$ cat config.mk
export PLATFORM = ihp-sg13g2
export DESIGN_NAME = mem_access_unit
export DESIGN_NICKNAME = d
export VERILOG_FILES = /design/src/rtl/mem_access_unit.sv
export SDC_FILE = /design/constraint.sdc
export NUM_CORES = 1
export LEC_CHECK = 0
export BUFFER_PORTS_ARGS = -buffer_cell sg13g2_buf_4
export CORE_ASPECT_RATIO = 1.1
export CORE_MARGIN = 17
export CORE_UTILIZATION = 45
export DETAILED_ROUTE_END_ITERATION = 10
export PLACE_DENSITY = 0.73
export SYNTH_ARGS = -nofsm -noshare
export SYNTH_HDL_FRONTEND = slang
export SYNTH_SLANG_ARGS = --single-unit
$ cat constraint.sdc
create_clock -name clk -period 0.95 [get_ports clk]
set_clock_uncertainty 0.05 [all_clocks]
set_input_delay 0.0475 -clock clk [delete_from_list [all_inputs] [get_ports clk]]
set_output_delay 0.0475 -clock clk [all_outputs]
set_load 0.01 [all_outputs]
$ cat src/rtl/mem_access_unit.sv
// ----------------------------------------------------------------------------
// mem_access_unit
//
// Initiator side of the byte-cell data memory interface. Takes one word-wide
// load or store from the datapath over a valid/ready handshake. It then issues
// two byte accesses to the memory in big-endian order: the high byte at addr
// and the low byte at addr+1. The +1 wraps modulo 2^ADDR_LEN. For every
// accepted request it returns a one-cycle completion strobe. The strobe carries
// an error flag when the memory stops acknowledging for ACK_TIMEOUT cycles in a
// single byte phase.
//
// Optional build macro:
//   MISALIGN_TRAP_EN  When defined, a request at an odd address is accepted
//                     but never reaches the memory. It completes on the next
//                     cycle with resp_err=1.
//
// Ports:
//   clk         in   clock, rising edge
//   rst         in   synchronous active-high reset
//   req_valid   in   datapath request present
//   req_ready   out  unit can accept a request (IDLE only)
//   req_we      in   1 = store, 0 = load
//   req_addr    in   byte address of the word
//   req_wdata   in   store data
//   resp_valid  out  one-cycle completion strobe
//   resp_rdata  out  load result (updated only by a successful load)
//   resp_err    out  qualifies resp_valid: access aborted
//   mem_req     out  byte access active
//   mem_we      out  byte write
//   mem_addr    out  byte address
//   mem_wdata   out  byte to write
//   mem_rdata   in   byte read
//   mem_ack     in   memory completes the current byte access this cycle
// ----------------------------------------------------------------------------
module mem_access_unit #(
    parameter int ADDR_LEN    = 16,
    parameter int WORD_LEN    = 16,
    parameter int CELL_LEN    = 8,
    parameter int ACK_TIMEOUT = 15
) (
    input  logic                clk,
    input  logic                rst,
    input  logic                req_valid,
    output logic                req_ready,
    input  logic                req_we,
    input  logic [ADDR_LEN-1:0] req_addr,
    input  logic [WORD_LEN-1:0] req_wdata,
    output logic                resp_valid,
    output logic [WORD_LEN-1:0] resp_rdata,
    output logic                resp_err,
    output logic                mem_req,
    output logic                mem_we,
    output logic [ADDR_LEN-1:0] mem_addr,
    output logic [CELL_LEN-1:0] mem_wdata,
    input  logic [CELL_LEN-1:0] mem_rdata,
    input  logic                mem_ack
);

    // The wait counter only needs to reach ACK_TIMEOUT-1. A phase whose counter
    // is at that value and still sees no ack has waited ACK_TIMEOUT cycles.
    localparam int CNT_W = (ACK_TIMEOUT > 1) ? $clog2(ACK_TIMEOUT) : 1;
    localparam logic [CNT_W-1:0] CNT_LAST = CNT_W'(ACK_TIMEOUT - 1);

    typedef enum logic [1:0] {
        S_IDLE = 2'd0,
        S_HI   = 2'd1,
        S_LO   = 2'd2,
        S_DONE = 2'd3
    } state_t;

    state_t r_state;
    state_t w_state_next;

    logic                r_we;
    logic [ADDR_LEN-1:0] r_addr;
    logic [WORD_LEN-1:0] r_wdata;
    logic [CELL_LEN-1:0] r_hi;      // high byte of a load in progress
    logic [WORD_LEN-1:0] r_rdata;   // last successfully loaded word
    logic                r_err;
    logic [CNT_W-1:0]    r_cnt;

    logic                w_last_wait;
    logic                w_misalign;
    logic [ADDR_LEN-1:0] w_addr_lo;

    assign w_last_wait = (r_cnt == CNT_LAST);
    assign w_addr_lo   = r_addr + ADDR_LEN'(1);

`ifdef MISALIGN_TRAP_EN
    assign w_misalign = req_addr[0];
`else
    assign w_misalign = 1'b0;
`endif

    // ------------------------------------------------------------------
    // State register
    // ------------------------------------------------------------------
    always_ff @(posedge clk) begin
        if (rst) begin
            r_state <= S_IDLE;
        end else begin
            r_state <= w_state_next;
        end
    end

    // ------------------------------------------------------------------
    // Next state and outputs. The outputs come from r_state and the
    // latched request only, so req_* never reaches mem_* in one cycle.
    // ------------------------------------------------------------------
    always_comb begin
        w_state_next = r_state;
        req_ready    = 1'b0;
        resp_valid   = 1'b0;
        resp_err     = 1'b0;
        resp_rdata   = r_rdata;
        mem_req      = 1'b0;
        mem_we       = 1'b0;
        mem_addr     = '0;
        mem_wdata    = '0;

        case (r_state)
            S_IDLE: begin
                req_ready = 1'b1;
                if (req_valid) begin
                    w_state_next = w_misalign ? S_DONE : S_HI;
                end
            end
            S_HI: begin
                mem_req   = 1'b1;
                mem_we    = r_we;
                mem_addr  = r_addr;
                mem_wdata = r_wdata[WORD_LEN-1:CELL_LEN];
                if (mem_ack) begin
                    w_state_next = S_LO;
                end else if (w_last_wait) begin
                    w_state_next = S_DONE;
                end
            end
            S_LO: begin
                mem_req   = 1'b1;
                mem_we    = r_we;
                mem_addr  = w_addr_lo;
                mem_wdata = r_wdata[CELL_LEN-1:0];
                if (mem_ack || w_last_wait) begin
                    w_state_next = S_DONE;
                end
            end
            S_DONE: begin
                resp_valid   = 1'b1;
                resp_err     = r_err;
                w_state_next = S_IDLE;
            end
            default: begin
                w_state_next = S_IDLE;
            end
        endcase
    end

    // ------------------------------------------------------------------
    // Request latch, read assembly, error flag and ack wait counter.
    // r_err is set when a request is accepted (misaligned trap) or when a
    // phase times out. Its value matters only in DONE.
    // ------------------------------------------------------------------
    always_ff @(posedge clk) begin
        if (rst) begin
            r_we    <= 1'b0;
            r_addr  <= '0;
            r_wdata <= '0;
            r_hi    <= '0;
            r_rdata <= '0;
            r_err   <= 1'b0;
            r_cnt   <= '0;
        end else begin
            case (r_state)
                S_IDLE: begin
                    r_cnt <= '0;
                    if (req_valid) begin
                        r_we    <= req_we;
                        r_addr  <= req_addr;
                        r_wdata <= req_wdata;
                        r_err   <= w_misalign;
                    end
                end
                S_HI: begin
                    if (mem_ack) begin
                        if (!r_we) begin
                            r_hi <= mem_rdata;
                        end
                        r_cnt <= '0;
                    end else if (w_last_wait) begin
                        r_err <= 1'b1;
                        r_cnt <= '0;
                    end else begin
                        r_cnt <= r_cnt + CNT_W'(1);
                    end
                end
                S_LO: begin
                    if (mem_ack) begin
                        // Commit the whole word only when both bytes arrived,
                        // so an aborted load leaves resp_rdata untouched.
                        if (!r_we) begin
                            r_rdata <= {r_hi, mem_rdata};
                        end
                        r_cnt <= '0;
                    end else if (w_last_wait) begin
                        r_err <= 1'b1;
                        r_cnt <= '0;
                    end else begin
                        r_cnt <= r_cnt + CNT_W'(1);
                    end
                end
                default: begin
                    r_cnt <= '0;
                end
            endcase
        end
    end

endmodule

=== After elaboration in Yosys (flattened, before gate mapping) ===
Index checks and enable logic that the tools add are counted.

* Register bits: 64
* Latch bits: 0
* Memory bits (writable): 0
* Bits in read-only memories: 0
* Memories: 0
* Output and inout bits: 45
* Logic and storage cells: 47

* Muxes and demuxes: 16
* Equality and inequality tests: 9
* Reductions and logical operators: 10
* Shift-type cells: 0
* Div/mod/pow operators: 0
* Multipliers: 0
* Bitwise gates (word level): 2
* $add $sub $neg: 2
* $lt $le $gt $ge: 0

{| class="wikitable"
|+ Operators with widths
! kind !! count
|-
| $pmux W16 S2 || 1
|-
| $add A16 B1 Y16 const B || 1
|-
| $pmux W8 S2 || 1
|-
| $reduce_and A3 Y1 || 3
|-
| $mux W1 || 8
|-
| $mux W2 || 4
|-
| $pmux W2 S4 || 1
|-
| $ne A2 B2 Y1 const B || 3
|-
| $add A4 B1 Y4 const B || 1
|-
| $eq A2 B2 Y1 const B || 2
|-
| $eq A4 B4 Y1 const B || 1
|-
| $reduce_and A4 Y1 || 1
|-
| $reduce_or A4 Y1 || 1
|-
| $ne A3 B3 Y1 const B || 1
|-
| $eq A2 B1 Y1 const B || 1
|-
| $logic_not A2 Y1 || 1
|-
| $ne A2 B1 Y1 const B || 1
|-
| $not A1 Y1 || 2
|-
| $pmux W1 S2 || 1
|-
| $reduce_and A2 Y1 || 1
|-
| $reduce_bool A2 Y1 || 1
|-
| $reduce_or A2 Y1 || 1
|-
| $logic_or A1 B1 Y1 || 1
|}

=== Logic depth before layout (Yosys ltp) ===
Gate-level depths: netlist of the first run.

* Depth in word-level cells: 4
* Gate-level depth with buffers: 7
* Gate-level depth less buffers: 4

=== Least setup slack after synthesis of the first run ===
OpenSTA, ideal clock, no wires.

* Path type: flip-flop to output port
* Start point: register r_addr[0]
* End point: output port mem_addr[12]
* Setup slack: -0.079 ns
* Buffers on the path: 1
* Cell stages (with the launch flop): 6
* Data required time: 0.852 ns
* Data arrival time: 0.931 ns
* Cells stage by stage: dfrbpq_1 nand2_1 or4_1 buf_4 or3_1 a21oi_1

* Cells in the longest elaborated chain, start to end: 2

{| class="wikitable"
|+ RTL lines
! element !! line !! source
|-
| start, declared || 75 || <nowiki>logic [ADDR_LEN-1:0] r_addr;</nowiki>
|-
| start signal, assigned || 179 || <nowiki>r_addr <= req_addr;</nowiki>
|-
| $add A16 B1 Y16 || 87 || <nowiki>assign w_addr_lo = r_addr + ADDR_LEN'(1);</nowiki>
|-
| $pmux W16 S2 || 121 || <nowiki>case (r_state)</nowiki>
|-
| end, declared || 53 || <nowiki>output logic [ADDR_LEN-1:0] mem_addr,</nowiki>
|}

No other way between the ends.

=== Worst setup path after layout of the first run ===
* Start point: register r_addr[6]
* End point: output port mem_addr[15]

Same word-level chain as after synthesis.

==> flow_summary.ini, run 1 <==
[setup_path]
setup.worst_path.start = r_addr[6]
timing.critical_path.to_type = output port
timing.critical_path.to = mem_addr[15]
worstSetupPathDepth = 6
rr_worst_depth = 10
timing.critical_path.from_type = flop
worst_ep_required_time_ns = 0.85
crit_chain = nand3_1, buf_2, nor3_2, nand4_1, mux2_1, buf_8
rr_startpoint = r_state[0]
worstPathBufferInverterCount = 2
r2r_slack_ns = -0.27
timing.critical_path.arrival_ns = 1.38
reg2reg_to = r_wdata[11]
cpPeakStageDelay_ns = 0.19
path_class = reg -> out
path_delay_family = simple AND/OR/NAND/NOR gates
crit_path_max_fanout = 2
critPathSlowestCell = dfrbpq_1

[yosys]
synthTopCellsByArea = dfrbpq_1 52%, nand2_1 15%, a21oi_1 9.6%, a22oi_1 2.5%, xnor2_1 1.9%
synth-warning-count = 1
yosys.cell_types.count = 31
synthTopCellsByCount = 123 x nand2_1, 64 x dfrbpq_1, 63 x a21oi_1, 19 x inv_1, 14 x a22oi_1
synthCells = 385
postSynthRegisterBits = 64
syn-mean-instance-area_sq_um = 15.5
synth.cell_area_sq_um = 5980
ys_dominant_reg_cell = dfrbpq_1
synth_top_area_share_pct = 52.4
synth_largest_area_cell = dfrbpq_1
yosysMostFrequentCell = nand2_1
share_of_synthesized_area_occupied_by_flip_flops_and_latches_pct = 52.4

[power_and_ir_drop]
total_power_mw = 7.54
power_per_standard_cell_area_nw_per_um2 = 683
peakVddDrop_uv = 8440
power.leakage_nw = 251
power.share.clock_pct = 30.4
power.internal_mw = 6.03
switching_share_pct = 20.0
p_comb_share_pct = 18.3
power.switching_mw = 1.51
seq_power_share_pct = 51.3

[status]
status = finished, violations left
failed_checks = max-fanout violations, negative setup slack

[die]
fp.coreArea_sq_um = 12800
chipHeight_um = 155
placement_rows = 31
die-area_sq_um = 22300
tapcell.inserted = 0
floorplan.initialDensity_pct = 46.7
design.portCount = 90
die_width_um = 144

[cts]
clk_pin_slew_worst_paths_ns = 0.03
cts.sinks = 64
cts_tree = done
worstSkewPairLatency_ns = 0.33
clock_tree.buffer_depth = 2
cts_root_buf = buf_4
ctsHtreeMaxLevel = 4
num_cts_buffers = 17

[timing]
post-route-worst-setup-slack_ns = -0.526
worst_pin_slew_ns = 0.234
finalSetupTns_ns = -24.63
final_min_period_over_clock_period_pct = 155
rsz0062_at_grt = true
drv_fanout = 1
finalMaxSlewViolations = 0
timing.final.setup_violations = 92
final.min_clock_period_ns = 1.48
finalHoldViolCount = 0
max_slew_headroom_pct = 90.7
fmax_mhz = 677
holdWs_ns = 0.204

[route]
vias = 3919
drc = 0
drt_first_pass_iters = 4
vias_per_cell = 5.62
metal4WireLength_um = 1110
drt_antenna_net_count = 0
post_drt_wl_per_cell_um = 27.4
routed-wl-metal3_um = 7080
routed.top_layer = Metal4
metal2Wirelength_um = 10900
dr.first_iter.drc_count = 294
routed_wl_um = 19100

[grt]
antenna_violations_before_repair = 0
grt_overflow = 0
grt_util_all_layers_pct = 9.68
grt_max_degree = 17
grt_pass1_vias = 3798
grt_pass1_wl_um = 24500

[cells_and_area]
area_growth_syn_to_layout_pct = 84.6
antenna-diode-count = 0
finalCoreUtilization_pct = 86.1
share_of_post_route_cells_with_drive_strength_above_1_pct = 48.1
post_layout_net_count = 729

[placed_design]
place.gp.congestion = 0.511
detailed_place_hpwl_um = 10500
port-buffer-count = 89

[worst_hold_path]
timing.hold.worst.class = in -> reg
timing.hold.worst_path_depth = 3

[flow_run]
max_cap_viol_count = 0
[metal layers]
layer | up-vias | global-route usage, %
Metal1 | 1882 | -
Metal4 | 0 | 0.508
Metal3 | 177 | 13.2
Metal5 | - | 0
Metal2 | 1860 | 26.4
[stage by stage]
stage	cell area [sq um]	instances	setup slack [ns]
after floorplan	6460	448	-0.0366
after global placement	8250	592	-0.0617
after detailed placement	8250	592	-0.125
after CTS	10500	687	-0.414
after global routing	11000	697	-0.601
final	11000	697	-0.526
[flip-flops by register name, summed over array words and instances, names as in the netlist]
signal	flops
r_addr	16
r_cnt	4
r_err	1
r_hi	8
r_state	2
r_wdata	16
r_we	1
resp_rdata	16
[worst register-to-register path, stage by stage (launching register included)]
cell,delay (ns)
dfrbpq_2,0.19
buf_8,0.08
buf_16,0.08
buf_8,0.07
nor2_2,0.09
buf_1,0.12
nand2_2,0.09
buf_8,0.11
buf_8,0.09
nand2_1,0.06
a21oi_2,0.06
[worst min-delay path by stage]
stage | to | from
floorplan | r_cnt[3] | mem_ack
global placement | resp_rdata[15] | rst
detailed placement | resp_rdata[15] | rst
CTS | resp_rdata[15] | rst
global route | resp_rdata[15] | rst
finish | resp_rdata[15] | rst
[cell type report]
cell class                 instances  area [sq um]
clock buffer                      32           501
fill                             356          1780
inverter                          19           114
multi-input combinational        277          3110
sequential                        64          3150
tie                               64           464
timing repair buffer             241          3700
[timing repair]
action,CTS,global route
setup buffers,20,14
pin swaps,57,40
hold buffers,44,0
gates resized for setup,140,93
setup endpoints to repair,72,93
endpoints found under the hold margin,63,0
gates cloned,0,0
[layout by cell type, fill, tap and decap left out]
master,count
a21o_1,3
a21oi_1,15
a21oi_2,48
a221oi_1,1
a22oi_1,14
and2_1,2
and2_2,4
and4_1,1
buf_1,63
buf_16,7
buf_2,21
buf_4,81
buf_8,57
dfrbpq_1,57
dfrbpq_2,7
dlygate4sd3_1,44
inv_1,15
inv_2,3
inv_4,1
mux2_1,2
nand2_1,34
nand2_2,90
nand2b_2,1
nand3_1,6
nand4_1,5
nor2_1,9
nor2_2,4
nor2b_1,4
nor2b_2,4
nor3_1,2
nor3_2,3
nor4_2,4
o21ai_1,7
or3_1,2
or4_1,2
tiehi,64
xnor2_1,8
xor2_1,2
[power by group through the flow]
stage | Sequential (mW) | Combinational [mW] | Clock, mW
2_1_floorplan | 3.90 | 0.361 | 0
3_3_place_gp | 3.88 | 0.752 | 0
3_5_place_dp | 3.89 | 0.768 | 0
4_1_cts | 3.85 | 1.19 | 2.27
5_1_grt | 3.87 | 1.46 | 2.43
6_report | 3.87 | 1.38 | 2.29
[logic make-up (layout without fill, tap and decap cells)]
family	count (synthesis)	count (layout)	synth area share, %
AND/OR/NAND/NOR	177	177	23.7
other	1	64	0.121
XOR/XNOR	10	10	2.43
buffers and inverters	43	292	6.67
multiplexers	2	2	0.606
AO/OA/AOI/OAI	88	88	14.0
flip-flops	64	64	52.4
Power figures use the tool's default switching activity.
==> run 2, diff against run 1 <==
SETUP_SLACK_MARGIN = 0.1   (was default)
==> run 2 against run 1 <==
  * The run still ends with max-fanout violations, negative setup slack unresolved
  * Non-clock buffer count is 7 higher
  * Hold slack worse by 0.17 ns
  * Flip-flop and latch count stayed put
  * Maximum frequency is 3.3% higher
  * Sequential share of layout area is 0.73 points lower
  * Routed wire length is 1.0% lower
  * Global-route usage is 0.53 points higher
  * Count of clock-buffer cells in the layout stayed put
  * Largest power group unchanged
==> flow_summary.ini, run 2 (synthesized netlist as in run 1, its figures left out) <==
[setup_path]
rr_startpoint = r_state[0]
critPathSlowestCell = dfrbpq_2
timing.critical_path.arrival_ns = 1.33
crit_path_max_fanout = 2
crit_chain = nand3_1, buf_1, nor3_2, nand4_1, mux2_1, buf_8
timing.critical_path.to_type = output port
setup.worst_path.start = r_addr[6]
cpPeakStageDelay_ns = 0.20
timing.critical_path.from_type = flop
path_class = reg -> out
worst_ep_required_time_ns = 0.85

[placed_design]
place.gp.congestion = 0.531
place_ws_ns = -0.117
detailed_place_hpwl_um = 10400
placed_area_sq_um = 8410
port-buffer-count = 89

[cts]
cts.sinks = 64
cts_root_buf = buf_4
num_cts_buffers = 17
clk_pin_slew_worst_paths_ns = 0.03
clock_tree.buffer_depth = 2
ctsHtreeMaxLevel = 4
worstSkewPairLatency_ns = 0.34
cts_tree = done

[power_and_ir_drop]
peakVddDrop_uv = 6860
power.internal_mw = 6.11
power.leakage_nw = 240
power.share.clock_pct = 30.0
switching_share_pct = 20.2
power_per_standard_cell_area_nw_per_um2 = 675
p_comb_share_pct = 19.4
power.switching_mw = 1.55
total_power_mw = 7.66
seq_power_share_pct = 50.6

[timing]
drv_fanout = 1
final_min_period_over_clock_period_pct = 150
timing.final.setup_violations = 93
finalMaxSlewViolations = 0
final.min_clock_period_ns = 1.43
finalHoldViolCount = 0
post-route-worst-setup-slack_ns = -0.480
holdWs_ns = 0.0347
max_slew_headroom_pct = 89.6
worst_pin_slew_ns = 0.261
fmax_mhz = 700
rsz0062_at_grt = true
finalSetupTns_ns = -29.83

[route]
drc = 0
vias_per_cell = 5.69
dr.first_iter.drc_count = 323
vias = 4003
drt_first_pass_iters = 4
routed_wl_um = 18900
post_drt_wl_per_cell_um = 26.9
drt_antenna_net_count = 0
metal2Wirelength_um = 10600
metal4WireLength_um = 1540
routed-wl-metal3_um = 6740

[grt]
grt_util_all_layers_pct = 10.2
grt_pass1_vias = 3850
grt_pass1_wl_um = 25600
grt_max_degree = 17
antenna_violations_before_repair = 0
grt_overflow = 0

[cells_and_area]
top_library_cells_by_usage_in_the_layout_fill_and_taps_aside = 104 x nand2_2, 78 x buf_4, 64 x tiehi
post_layout_net_count = 736
area_growth_syn_to_layout_pct = 89.8
fill_cells = 337
antenna-diode-count = 0
final_common_cell = nand2_2
share_of_post_route_cells_with_drive_strength_above_1_pct = 51.6
final_cell_area_excluding_filler_cells_sq_um = 11400

[worst_hold_path]
timing.hold.worst.class = in -> reg
worstHoldStart = mem_ack

[flow_run]
max_cap_viol_count = 0

[die]
floorplan.initialDensity_pct = 46.7
die-area_sq_um = 22300
placement_rows = 31
fp.coreArea_sq_um = 12800
tapcell.inserted = 0
die_width_um = 144
chipHeight_um = 155
design.portCount = 90

[status]
status = finished, violations left
failed_checks = max-fanout violations, negative setup slack
## run 2: changes by cell type in the layout (fill, tap and decap cells not counted), sizes merged
| cell | delta |
|---|---|
| dlygate4sd3 | -1 |
| buf | +8 |
## run 2: per-stage QoR
stage | util (%) | cells
finish | 88.5 | 704
global route | 88.5 | 704
CTS | 84.4 | 697
detailed placement | 65.6 | 593
global placement | 65.6 | 593
floorplan | - | 448
## run 2: area by class of cell
cell class	count	area, sq um	area share (%)
Timing Repair Buffer	248	3930	34.6
Multi-Input combinational cell	277	3190	28.1
Inverter	19	120	1.05
Sequential cell	64	3150	27.8
Tie cell	64	464	4.09
Clock buffer	32	501	4.41
## run 2: timing repair
item | in CTS | in global routing
hold buffers | 43 | 0
endpoints found under the hold margin | 52 | 0
setup endpoints to repair | 93 | 93
setup buffers | 29 | 7
cloned | 0 | 0
pin swaps | 48 | 61
gates resized for setup | 158 | 76
## run 2: power by group through the flow
stage / combinational, mW / clock [mW] / sequential, mW
finish: 1.48 / 2.30 / 3.88
global route: 1.57 / 2.46 / 3.88
CTS: 1.27 / 2.29 / 3.86
detailed placement: 0.777 / 0 / 3.89
global placement: 0.763 / 0 / 3.89
floorplan: 0.430 / 0 / 3.90
## run 2: metal layers
metal | GRT usage (%) | part of all wire [%]
Metal2 | 28.6 | 56
Metal3 | 13.6 | 36
Metal4 | 0.142 | 8.2
Metal5 | 0 | 0.037
## run 2: path summary, 6_finish.rpt
path | endpoint | slack (ns) | depth (start not counted)
worst max-delay path | mem_addr[15] | -0.48 | 6
worst min register to register | resp_rdata[8] | 0.25 | 2
worst max register to register | r_err | -0.35 | 11
worst min-delay path | r_cnt[3] | 0.03 | 3
## run 2: critical path, delay by kind of cell, from the launching register on
kind	cells	cell delay [ns]
AND/OR/NAND/NOR	3	0.43
flip-flops	1	0.20
multiplexers	1	0.18
buffers and inverters	2	0.20
==> run 3, diff against run 2 <==
ABC_AREA = 1   (was default)
BUFFER_PORTS_ARGS = -buffer_cell sg13g2_buf_2   (was -buffer_cell sg13g2_buf_4)
PLACE_DENSITY = 0.74   (was 0.73)
TNS_END_PERCENT = 1   (was default)
==> run 3 against run 2 <==
  * The run still ends with max-fanout violations, negative setup slack unresolved
  * Maximum frequency shrank 15%
  * Synthesized area shrank 7.5%
  * Hold slack gained 0.14 ns
  * Worst setup slack lost 0.25 ns
  * Power grew 7.7%
==> flow_summary.ini, run 3 <==
[cells_and_area]
multi_input_comb_area_sq_um = 1890
share_of_post_route_cells_with_drive_strength_above_1_pct = 22.9
regArea_sq_um = 3140
final_common_cell = buf_2
fill_cells = 566
antenna-diode-count = 0
post_layout_net_count = 690
top_library_cells_by_usage_in_the_layout_fill_and_taps_aside = 99 x buf_2, 70 x inv_1, 69 x o21ai_1
area_growth_syn_to_layout_pct = 54.9

[route]
dr.first_iter.drc_count = 159
post_drt_wl_per_cell_um = 19.1
drt_first_pass_iters = 4
routed_wl_um = 12300
drt_antenna_net_count = 0
vias = 3153
vias_per_cell = 4.90
drc = 0

[setup_path]
rr_startpoint = r_state[0]
rr_worst_depth = 7
timing.critical_path.to = mem_addr[15]
crit_path_max_fanout = 4
setup.worst_path.start = r_state[0]
r2r_slack_ns = -0.12
timing.critical_path.arrival_ns = 1.58
timing.critical_path.from_type = flop
worst_ep_required_time_ns = 0.85
timing.critical_path.to_type = output port
reg2reg_to = r_cnt[2]
path_class = reg -> out

[worst_hold_path]
timing.hold.worst.class = in -> reg

[timing]
timing.final.setup_violations = 93
post-route-worst-setup-slack_ns = -0.729
max_slew_headroom_pct = 92.4
rsz0062_at_grt = true
finalSetupTns_ns = -16.42
worst_pin_slew_ns = 0.191
drv_fanout = 1
final.min_clock_period_ns = 1.68
final_min_period_over_clock_period_pct = 177
finalMaxSlewViolations = 0
finalHoldViolCount = 0
fmax_mhz = 596

[yosys]
synthCells = 368
postSynthRegisterBits = 64
synth-warning-count = 1
yosys.area_share.simple_pct = 11.9
ys_dominant_reg_cell = dfrbpq_1
post_synth_mux_area_share_pct = 0
yosysMostFrequentCell = inv_1
synth_comb_area_leader = compound AO/OA/AOI/OAI gates
synth_top_area_share_pct = 56.6
synth-compound-area-share_pct = 21.3
synth_largest_area_cell = dfrbpq_1
syn-mean-instance-area_sq_um = 15.0
synthTopCellsByArea = dfrbpq_1 57%, o21ai_1 11%, a21oi_1 10%, inv_1 7.1%, nor2_1 3.5%
share_of_synthesized_area_occupied_by_flip_flops_and_latches_pct = 56.6
synthTopCellsByCount = 72 x inv_1, 69 x o21ai_1, 64 x dfrbpq_1, 61 x a21oi_1, 27 x nor2_1
synth.cell_area_sq_um = 5540
yosys.cell_types.count = 17
synth_xor_area_share_pct = 0.262

[power_and_ir_drop]
peakVddDrop_uv = 8360
power.leakage_nw = 268
switching_share_pct = 22.5
power.switching_mw = 1.86
total_power_mw = 8.25
power_per_standard_cell_area_nw_per_um2 = 962
power.internal_mw = 6.40
seq_power_share_pct = 53.3
p_comb_share_pct = 22.8
power.share.clock_pct = 23.9

[cts]
cts_tree = done
cts.sinks = 64
clk_pin_slew_worst_paths_ns = 0.03
ctsHtreeMaxLevel = 4
worstSkewPairLatency_ns = 0.33
clock_tree.buffer_depth = 2
cts_root_buf = buf_4
num_cts_buffers = 17

[die]
tapcell.inserted = 0
chipHeight_um = 150
design.portCount = 90
die_width_um = 140
placement_rows = 30
fp.coreArea_sq_um = 11900
floorplan.initialDensity_pct = 46.4
die-area_sq_um = 21000

[grt]
grt_util_all_layers_pct = 8.25
grt_max_degree = 17
grt_pass1_vias = 3221
antenna_violations_before_repair = 0
grt_pass1_wl_um = 19400
grt_overflow = 0

[status]
failed_checks = max-fanout violations, negative setup slack
status = finished, violations left

[flow_run]
max_cap_viol_count = 0

[placed_design]
detailed_place_hpwl_um = 9150
port-buffer-count = 89
place.gp.congestion = 0.506
## run 3: power groups by stage
stage | Clock (mW) | Combinational [mW] | Sequential, mW
2_1_floorplan | 0 | 0.782 | 4.43
4_1_cts | 2.03 | 1.84 | 4.39
3_5_place_dp | 0 | 1.68 | 4.43
5_1_grt | 2.15 | 2.08 | 4.42
6_report | 1.98 | 1.88 | 4.39
3_3_place_gp | 0 | 1.64 | 4.41
## run 3: worst max-delay path, cell delays in order (launching register included)
cell	delay, ns
dfrbpq_2	0.19
inv_4	0.03
nand3_1	0.09
nor2_2	0.08
nand4_1	0.15
nor3_2	0.11
nand3_1	0.12
nor3_2	0.16
nand3_1	0.13
a21oi_1	0.10
buf_2	0.10
## run 3: how the worst min path moves through the flow
stage | start | to | slack (ns) | cells past startpoint
2_1_floorplan | rst | r_err | 0.05 | 1
3_3_place_gp | rst | r_err | 0.12 | 2
3_5_place_dp | rst | r_err | 0.12 | 2
4_1_cts | rst | r_err | 0.16 | 3
5_1_grt | rst | r_err | 0.16 | 3
6_report | rst | r_err | 0.17 | 3
## run 3: layout make-up
class | count | area share (%)
inverters | 73 | 4.74
clock buffers | 17 | 4.57
multi-input cells | 211 | 22.1
tie cells | 64 | 5.42
repair buffers | 214 | 26.6
flip-flops and latches | 64 | 36.6
## run 3: what timing repair did
item,in CTS,in global routing
endpoints found under the setup margin,93,93
hold endpoints to repair,56,0
setup buffers,1,1
cloned,0,0
gates resized for setup,12,7
pin swaps,0,1
hold buffers,44,0
## run 3: layer usage
layer / vias up / GRT usage [%] / routed length (um)
Metal1: 1740 / - / -
Metal2: 1343 / 23.0 / 7130
Metal3: 70 / 11.5 / 4840
Metal4: 0 / 0 / 286
Metal5: - / 0 / 0
## run 3: kinds of logic (layout without fill, tap and decap cells)
| logic type | after synthesis | in the layout |
|---|---|---|
| AOI/OAI and AO/OA | 130 | 130 |
| buffers and inverters | 92 | 304 |
| and+or+nand+nor | 80 | 80 |
| DFF | 64 | 64 |
| other | 1 | 64 |
| xor gates and xnor gates | 1 | 1 |
## run 3: metrics by stage
step	setup slack (ns)	area (sq um)	cells	hold WS (ns)	util, %
2_1_floorplan	-0.405	5990	431	0.0502	-
3_3_place_gp	-0.327	7380	580	0.119	61.9
3_5_place_dp	-0.383	7380	580	0.125	61.9
4_1_cts	-0.730	8530	642	0.164	71.6
5_1_grt	-0.940	8580	643	0.162	71.9
6_report	-0.729	8580	643	0.173	71.9
